===== config.mk =====
export PLATFORM = asap7
export DESIGN_NAME = ysyx_22040895_fetch_buf
export DESIGN_NICKNAME = d
export VERILOG_FILES = /design/src/rtl/ysyx_22040895_fetch_buf.sv
export SDC_FILE = /design/constraint.sdc
export NUM_CORES = 1
export LEC_CHECK = 0
export BUFFER_PORTS_ARGS = -buffer_cell BUFx3_ASAP7_75t_R
export CORE_ASPECT_RATIO = 1.75
export CORE_MARGIN = 2.5
export CORE_UTILIZATION = 40
export CORNER = TC
export DETAILED_ROUTE_END_ITERATION = 6
export PLACE_DENSITY = 0.67
export SYNTH_ARGS = -nofsm -noshare
export SYNTH_HDL_FRONTEND = slang
export SYNTH_SLANG_ARGS = --single-unit

===== constraint.sdc =====
# times in ps, capacitances in fF
create_clock -name clk -period 1910 [get_ports clk]
set_clock_uncertainty 20 [all_clocks]
set_input_delay 191 -clock clk [delete_from_list [all_inputs] [get_ports clk]]
set_output_delay 191 -clock clk [all_outputs]
set_load 3 [all_outputs]

===== src/rtl/ysyx_22040895_fetch_buf.sv =====
// Instruction fetch unit: issues one 4-byte read at a time to instruction
// memory and queues the returned words, with their address and fault flag,
// in a small FIFO that decode drains through a valid/ready handshake.
module ysyx_22040895_fetch_buf #(
   parameter logic [63:0] RESET_PC = 64'h0000_0000_8000_0000,
   parameter int          DEPTH    = 2
) (
   input  logic        clk,
   input  logic        rst,
   input  logic        redirect_i_fb,
   input  logic [63:0] dnpc_i_fb,
   output logic        mem_req_valid_o_fb,
   input  logic        mem_req_ready_i_fb,
   output logic [63:0] mem_req_addr_o_fb,
   input  logic        mem_rsp_valid_i_fb,
   input  logic [31:0] mem_rsp_data_i_fb,
   input  logic        mem_rsp_err_i_fb,
   output logic        inst_valid_o_fb,
   input  logic        inst_ready_i_fb,
   output logic [31:0] inst_o_fb,
   output logic [63:0] pc_o_fb,
   output logic        fault_o_fb
);

   localparam int PW = $clog2(DEPTH);
   localparam int CW = PW + 1;
   localparam logic [CW-1:0] FULL = CW'(DEPTH);

   typedef enum logic [1:0] {IDLE, REQ, WAIT, DROP} state_t;

   state_t        state;
   logic [63:0]   fetch_pc;
   logic [63:0]   req_addr;
   logic          req_valid;
   logic          drop_pending;

   logic [CW-1:0] count;
   logic [PW-1:0] rd_ptr;
   logic [PW-1:0] wr_ptr;
   logic [63:0]   pc_q    [DEPTH];
   logic [31:0]   inst_q  [DEPTH];
   logic          fault_q [DEPTH];

   logic          pop;
   logic          push;
   logic          handshake;
   logic [63:0]   target;
   logic [63:0]   next_addr;
   logic [CW-1:0] count_after;

   assign target    = dnpc_i_fb & ~64'h3;
   assign next_addr = redirect_i_fb ? target : fetch_pc;
   assign handshake = (state == REQ) && mem_req_ready_i_fb;
   assign pop       = inst_valid_o_fb && inst_ready_i_fb;
   // A response arriving together with a redirect belongs to the old path.
   assign push      = (state == WAIT) && mem_rsp_valid_i_fb && !redirect_i_fb &&
                      ((count != FULL) || pop);

   // Occupancy after this cycle's push/pop, used to decide whether to refetch.
   always_comb begin
      count_after = count;
      case ({push, pop})
         2'b10:   count_after = count + CW'(1);
         2'b01:   count_after = count - CW'(1);
         default: count_after = count;
      endcase
   end

   assign mem_req_valid_o_fb = req_valid;
   assign mem_req_addr_o_fb  = req_addr;
   assign inst_valid_o_fb    = (count != '0);
   assign inst_o_fb          = inst_q[rd_ptr];
   assign pc_o_fb            = pc_q[rd_ptr];
   assign fault_o_fb         = fault_q[rd_ptr];

   // Fetch FSM: request issue, response tracking and redirect bookkeeping.
   always_ff @(posedge clk or posedge rst) begin
      if (rst) begin
         state        <= IDLE;
         fetch_pc     <= RESET_PC;
         req_addr     <= RESET_PC;
         req_valid    <= 1'b0;
         drop_pending <= 1'b0;
      end else begin
         case (state)
            IDLE: begin
               if (redirect_i_fb || (count < FULL)) begin
                  state     <= REQ;
                  req_valid <= 1'b1;
                  req_addr  <= next_addr;
               end
            end
            REQ: begin
               if (handshake) begin
                  req_valid    <= 1'b0;
                  drop_pending <= 1'b0;
                  if (redirect_i_fb || drop_pending) begin
                     state <= DROP;
                  end else begin
                     state    <= WAIT;
                     fetch_pc <= fetch_pc + 64'd4;
                  end
               end else if (redirect_i_fb) begin
                  // Address and valid stay frozen until memory accepts.
                  drop_pending <= 1'b1;
               end
            end
            WAIT: begin
               if (mem_rsp_valid_i_fb) begin
                  if (redirect_i_fb || (count_after < FULL)) begin
                     state     <= REQ;
                     req_valid <= 1'b1;
                     req_addr  <= next_addr;
                  end else begin
                     state <= IDLE;
                  end
               end else if (redirect_i_fb) begin
                  state <= DROP;
               end
            end
            DROP: begin
               if (mem_rsp_valid_i_fb) begin
                  state     <= REQ;
                  req_valid <= 1'b1;
                  req_addr  <= next_addr;
               end
            end
            default: state <= IDLE;
         endcase
         // Redirect target always wins; repeated redirects keep the last one.
         if (redirect_i_fb) begin
            fetch_pc <= target;
         end
      end
   end

   // Instruction FIFO; a redirect flushes it regardless of any same-cycle pop.
   always_ff @(posedge clk or posedge rst) begin
      if (rst) begin
         count  <= '0;
         rd_ptr <= '0;
         wr_ptr <= '0;
         for (int i = 0; i < DEPTH; i++) begin
            pc_q[i]    <= '0;
            inst_q[i]  <= '0;
            fault_q[i] <= 1'b0;
         end
      end else if (redirect_i_fb) begin
         count  <= '0;
         rd_ptr <= '0;
         wr_ptr <= '0;
      end else begin
         if (push) begin
            pc_q[wr_ptr]    <= req_addr;
            inst_q[wr_ptr]  <= mem_rsp_err_i_fb ? 32'h0 : mem_rsp_data_i_fb;
            fault_q[wr_ptr] <= mem_rsp_err_i_fb;
            wr_ptr          <= wr_ptr + PW'(1);
         end
         if (pop) begin
            rd_ptr <= rd_ptr + PW'(1);
         end
         count <= count_after;
      end
   end

endmodule

==> results of run 1 <==
## worst max path at each step
stage | from | end | slack, ps | cells after the start
2_1_floorplan | rst | fetch_pc[31] | 465 | 1
3_3_place_gp | redirect_i_fb | mem_req_addr_o_fb[21] | 1188 | 6
3_5_place_dp | redirect_i_fb | mem_req_addr_o_fb[16] | 1182 | 6
4_1_cts | rd_ptr | pc_o_fb[41] | 1241 | 4
5_1_grt | redirect_i_fb | mem_req_addr_o_fb[21] | 1245 | 6
6_report | redirect_i_fb | mem_req_addr_o_fb[21] | 1250 | 6
## metal layers
layer / vias to the layer above / track usage [%] / part of all wire [%]
M1: 6390 / - / -
M2: 9969 / 16.6 / 36
M7: - / 0 / 0
M5: 4 / 1.52 / 2.8
M3: 890 / 16.0 / 50
M4: 130 / 3.39 / 12
M6: 0 / 0 / 0
## layout make-up
| type | instances | area, sq um | share of cell area (%) |
|---|---|---|---|
| Timing Repair Buffer | 284 | 26.3 | 8.82 |
| Tap cell | 244 | 7.12 | 2.38 |
| Inverter | 177 | 7.79 | 2.61 |
| Tie cell | 325 | 14.2 | 4.76 |
| Clock inverter | 4 | 0.744 | 0.249 |
| Clock buffer | 26 | 6.74 | 2.26 |
| Multi-Input combinational cell | 1098 | 112 | 37.6 |
| Sequential cell | 325 | 123 | 41.3 |
## cells by family (layout without fill, tap and decap cells)
logic type | Yosys count | in the layout | share of synthesized area [%]
AND/OR/NAND/NOR | 545 | 545 | 19.5
AO/OA/AOI/OAI | 507 | 507 | 22.1
XOR/XNOR | 46 | 46 | 2.93
other | 1 | 325 | 0.0174
flip-flops | 325 | 325 | 48.9
buffers and inverters | 293 | 491 | 6.47
## report_power, final
group	internal [W]	switching, W	total, W
Combinational	0.000198	0.000189	0.000388
Sequential	0.000267	0.0000615	0.000328
Clock	0.0000753	0.0000722	0.000148
## cells in the final DEF, fill, tap and decap left out, types with 50 or more instances in the layout
| master | n |
|---|---|
| OAI21x1 | 66 |
| OA21x2 | 227 |
| AOI22x1 | 62 |
| INVx1 | 176 |
| AND2x2 | 70 |
| DFFASRHQNx1 | 325 |
| OA211x2 | 62 |
| AO21x1 | 77 |
| BUFx3 | 275 |
| OR3x1 | 50 |
| TIEHIx1 | 325 |
| NAND2x1 | 293 |
## through the flow
stage          instances  worst slack [ps]
5_1_grt             2483              1245
2_1_floorplan       2041               465
4_1_cts             2480              1241
3_5_place_dp        2450              1182
3_3_place_gp        2450              1188
6_report            2483              1250
## Yosys cell counts, types with 15 or more instances
master,count
AND2x2,70
AND3x1,15
AO21x1,78
AOI22x1,62
BUFx2,109
DFFASRHQNx1,325
INVx1,177
NAND2x1,293
NOR2x1,41
OA211x2,62
OA21x2,227
OAI21x1,66
OR2x2,17
OR3x1,50
OR4x1,38
XNOR2x2,41
## sequential cells by signal (all words and copies together) (netlist names)
signal              cells
pc_q                  126
inst_q                 64
mem_req_addr_o_fb      63
fetch_pc               62
count                   2
fault_q                 2
state                   2
drop_pending            1
mem_req_valid_o_fb      1
rd_ptr                  1
wr_ptr                  1
## worst max-delay path, stage by stage
cell     delay (ps)
BUFx6f           33
INVx1            95
OA211x2          89
NAND3x2          72
BUFx3            84
AOI22x1          39
==> results.py, run 1 <==
metrics = {
    "run_status": {
        "status": "complete, but fails checks",
        "violations": "max-slew violations",
    },
    "layout": {
        "synthToLayoutAreaGrowth_pct": 18.5,
        "fin_nets": 2332,
        "drive_gt1_share_pct": 33.1,
        "post-route-util_pct": 47.9,
        "nFillCells": 3120,
        "fin_area_sq_um": 298,
        "n_antenna_cell": 0,
    },
    "detailed_routing": {
        "drtPass1Iterations": 4,
        "wire_per_inst_um": 2.45,
        "totalWireLength_um": 6090,
        "via_per_inst": 7.00,
        "wl_m2_um": 2180,
        "drtIter0Drc": 427,
        "antenna_left": 0,
        "drcViolationCount": 0,
        "dr_wl_m3_um": 3030,
        "dr_wl_m4_um": 705,
        "num_vias": 17383,
    },
    "global_route": {
        "grt_use_total_pct": 7.72,
        "grt_first_pass_wirelength_um": 9290,
        "first_global_vias": 15863,
        "grt_max_degree": 153,
        "overflow": 0,
    },
    "sta": {
        "maxSlewHeadroom_pct": -1.39,
        "rsz0062_at_grt": "false",
        "fmax_mhz": 1520,
        "tightest_slew_ps": 324,
        "period_needed_ps": 660,
        "setup_viol": 0,
        "hold_viol_final": 0,
        "final.setup.tns_ps": 0,
        "hold_ws_ps": 39.3,
        "period_share_pct": 34.6,
        "finalMaxSlewViolations": 10,
    },
    "cts": {
        "clk_path_buf_depth": 3,
        "hold_buffers": 0,
        "clockRootBuffer": "BUFx8",
        "cts-buffers-inserted": 18,
        "cts_tree": "done",
        "postCtsSetupBuffers": 0,
        "clk_pin_slew_ps": 17,
        "cts_resized": 0,
        "cts_num_sinks": 325,
        "h-tree-depth": 1,
        "worst_skew_pair.late_latency_ps": 92,
    },
    "die": {
        "core_area_sq_um": 623,
        "dieHeight_um": 38.2,
        "core.rowCount": 122,
        "die_area_sq_um": 915,
        "fp.dieW_um": 24.0,
        "ios": 266,
        "initial_utilization_pct": 40.4,
    },
    "worst_setup_path": {
        "required_ps": 1962,
        "timing.rr.end": "mem_req_addr_o_fb[21]",
        "critPathMaxFanout": 53,
        "reg2reg_slack_ps": 1346,
        "critPathArrivalTime_ps": 712,
        "rr_worst_depth": 6,
        "critPathCaptureType": "flop",
        "path_class": "primary input to flop",
        "r2r-start": "state[0]",
        "crit_path_start_kind": "primary input",
    },
    "yosys": {
        "yosys-top-cells-area": "DFFASRHQNx1 (49%), NAND2x1 (10%), OA21x2 (9.2%), AOI22x1 (3.6%), BUFx2 (3.2%)",
        "ys_ff_latch": 325,
        "syn_inst": 1717,
        "syn_area_per_cell_sq_um": 0.147,
        "syn_area_sq_um": 252,
        "synth-main-ff-cell": "DFFASRHQNx1",
        "yosysTopAreaCell": "DFFASRHQNx1",
        "synth_cell_types": 33,
        "seq_area_frac_synth_pct": 48.9,
        "yosys_warnings": 1,
        "ys_async_sr_fraction_pct": 100,
        "synth_top_area_share_pct": 48.9,
    },
    "placed_design": {
        "place_hpwl_um": 4400,
        "port_buffers": 263,
        "post_dp_cell_area_sq_um": 290,
        "gp_congestion": 0.555,
    },
    "power_and_ir_drop": {
        "power.total_w": 0.000864,
        "vdd.ir_drop.worst_mv": 0.968,
        "p_leak_nw": 216,
        "p_per_area_nw_per_um2": 2900,
    },
    "worst_hold_path": {
        "min_path_cells": 1,
        "whs_endpoint": "mem_req_valid_o_fb",
        "hp-class": "flop to flop",
        "hold_start": "mem_req_valid_o_fb",
    },
    "run": {
        "max_cap_viol_count": 0,
    },
}
Power figures use the tool's default switching activity.
==> run 2, diff against run 1 <==
clock period = 634 ps   (was 1910 ps; I/O delays follow)
==> results.py, run 2 (synthesis results as in run 1) <==
metrics = {
    "run_status": {
        "status": "complete, but fails checks",
        "violations": "max-slew violations",
    },
    "detailed_routing": {
        "drtIter0Drc": 383,
        "via_per_inst": 6.89,
        "antenna_left": 0,
        "drcViolationCount": 0,
        "wire_per_inst_um": 2.34,
        "drtPass1Iterations": 4,
        "totalWireLength_um": 6220,
        "num_vias": 18321,
    },
    "die": {
        "core_area_sq_um": 623,
        "die_area_sq_um": 915,
        "initial_utilization_pct": 40.4,
        "dieHeight_um": 38.2,
        "ios": 266,
        "fp.dieW_um": 24.0,
        "core.rowCount": 122,
    },
    "sta": {
        "period_needed_ps": 535,
        "rsz0062_at_grt": "false",
        "setup_viol": 0,
        "finalMaxSlewViolations": 28,
        "fin_ws_ps": 98.9,
        "tightest_slew_ps": 346,
        "final.setup.tns_ps": 0,
        "maxSlewHeadroom_pct": -8.25,
        "period_share_pct": 84.4,
        "hold_viol_final": 0,
        "fmax_mhz": 1870,
    },
    "cts": {
        "clockRootBuffer": "BUFx8",
        "clk_path_buf_depth": 3,
        "hold_buffers": 166,
        "clk_pin_slew_ps": 24,
        "cts-buffers-inserted": 18,
        "cts_tree": "done",
        "h-tree-depth": 1,
        "worst_skew_pair.late_latency_ps": 92,
        "postCtsSetupBuffers": 0,
        "cts_resized": 0,
        "cts_num_sinks": 325,
    },
    "layout": {
        "fin_nets": 2507,
        "multi_input_area_sq_um": 112,
        "drive_gt1_share_pct": 38.0,
        "stdcell_count": 2659,
        "synthToLayoutAreaGrowth_pct": 23.5,
        "regMostFlops": "pc_q",
        "final_cell_mix": "DFFASRHQNx1 (325), TIEHIx1 (325), NAND2x1 (293)",
        "n_antenna_cell": 0,
        "seq_area_sq_um": 123,
        "nFillCells": 3151,
        "largest_reg_flops": 126,
        "fin_area_sq_um": 311,
    },
    "placed_design": {
        "place_hpwl_um": 4350,
        "place_inst": 2449,
        "post_dp_cell_area_sq_um": 290,
        "dp_slack_ps": 92.2,
        "port_buffers": 263,
        "gp_congestion": 0.558,
    },
    "worst_setup_path": {
        "crit_path_start_kind": "primary input",
        "critPathMaxFanout": 83,
        "critPathCaptureType": "flop",
        "critPathArrivalTime_ps": 575,
        "path_class": "primary input to flop",
        "r2r-start": "state[0]",
        "crit_start": "redirect_i_fb",
        "required_ps": 674,
    },
    "power_and_ir_drop": {
        "p_leak_nw": 227,
        "p_per_area_nw_per_um2": 8420,
        "vdd.ir_drop.worst_mv": 2.84,
        "power.total_w": 0.00262,
    },
    "global_route": {
        "overflow": 0,
        "first_global_vias": 16686,
        "grt_max_degree": 161,
        "grt_first_pass_wirelength_um": 9500,
        "grt_use_total_pct": 7.83,
    },
    "run": {
        "max_cap_viol_count": 0,
    },
    "worst_hold_path": {
        "hold_start": "mem_rsp_data_i_fb[14]",
        "hp-class": "primary input to flop",
    },
}
run 2: worst paths after layout:
kind / slack, ps / to / cells past startpoint
worst max register to register: 162 / mem_req_addr_o_fb[10] / 7
max in group asynchronous: 272 / inst_q[29] / 7
min in group asynchronous: 15 / inst_q[35] / 5
worst max-delay path: 99 / mem_req_addr_o_fb[10] / 8
worst min register to register: 40 / mem_req_valid_o_fb / 1
worst min-delay path: 3 / inst_q[46] / 4
run 2: per-stage QoR:
stage / hold WS, ps / util, %
3_5_place_dp: 40.1 / 46.5
5_1_grt: 0.0573 / 49.9
4_1_cts: 0.0282 / 49.7
2_1_floorplan: 36.4 / -
6_report: 3.29 / 49.9
3_3_place_gp: 39.5 / 46.5
run 2: area by class of cell:
type | count | share of cell area [%]
timing repair buffer | 459 | 12.5
sequential | 325 | 39.6
tie | 325 | 4.57
clock inverter | 8 | 0.305
multi-input combinational | 1098 | 36.1
inverter | 177 | 2.54
tap | 244 | 2.29
clock buffer | 23 | 2.06
run 2: report_power, final:
group	internal (W)	switching (W)	leakage (nW)	total, W
sequential	0.000803	0.000186	55.7	0.000989
combinational	0.000610	0.000579	161	0.00119
clock	0.000220	0.000221	10.9	0.000441
run 2: per-layer routing:
metal	GRT usage [%]	wire length [um]
M6	0	0
M7	0	0
M3	16.5	3180
M4	2.43	587
M2	17.4	2300
M5	1.55	156
run 2: critical path, cell delays in order:
cell	delay, ps
BUFx2	15
BUFx6f	36
INVx1	125
OA211x2	93
NAND3x2	26
NAND2x2	13
BUFx3	52
AOI22x1	38
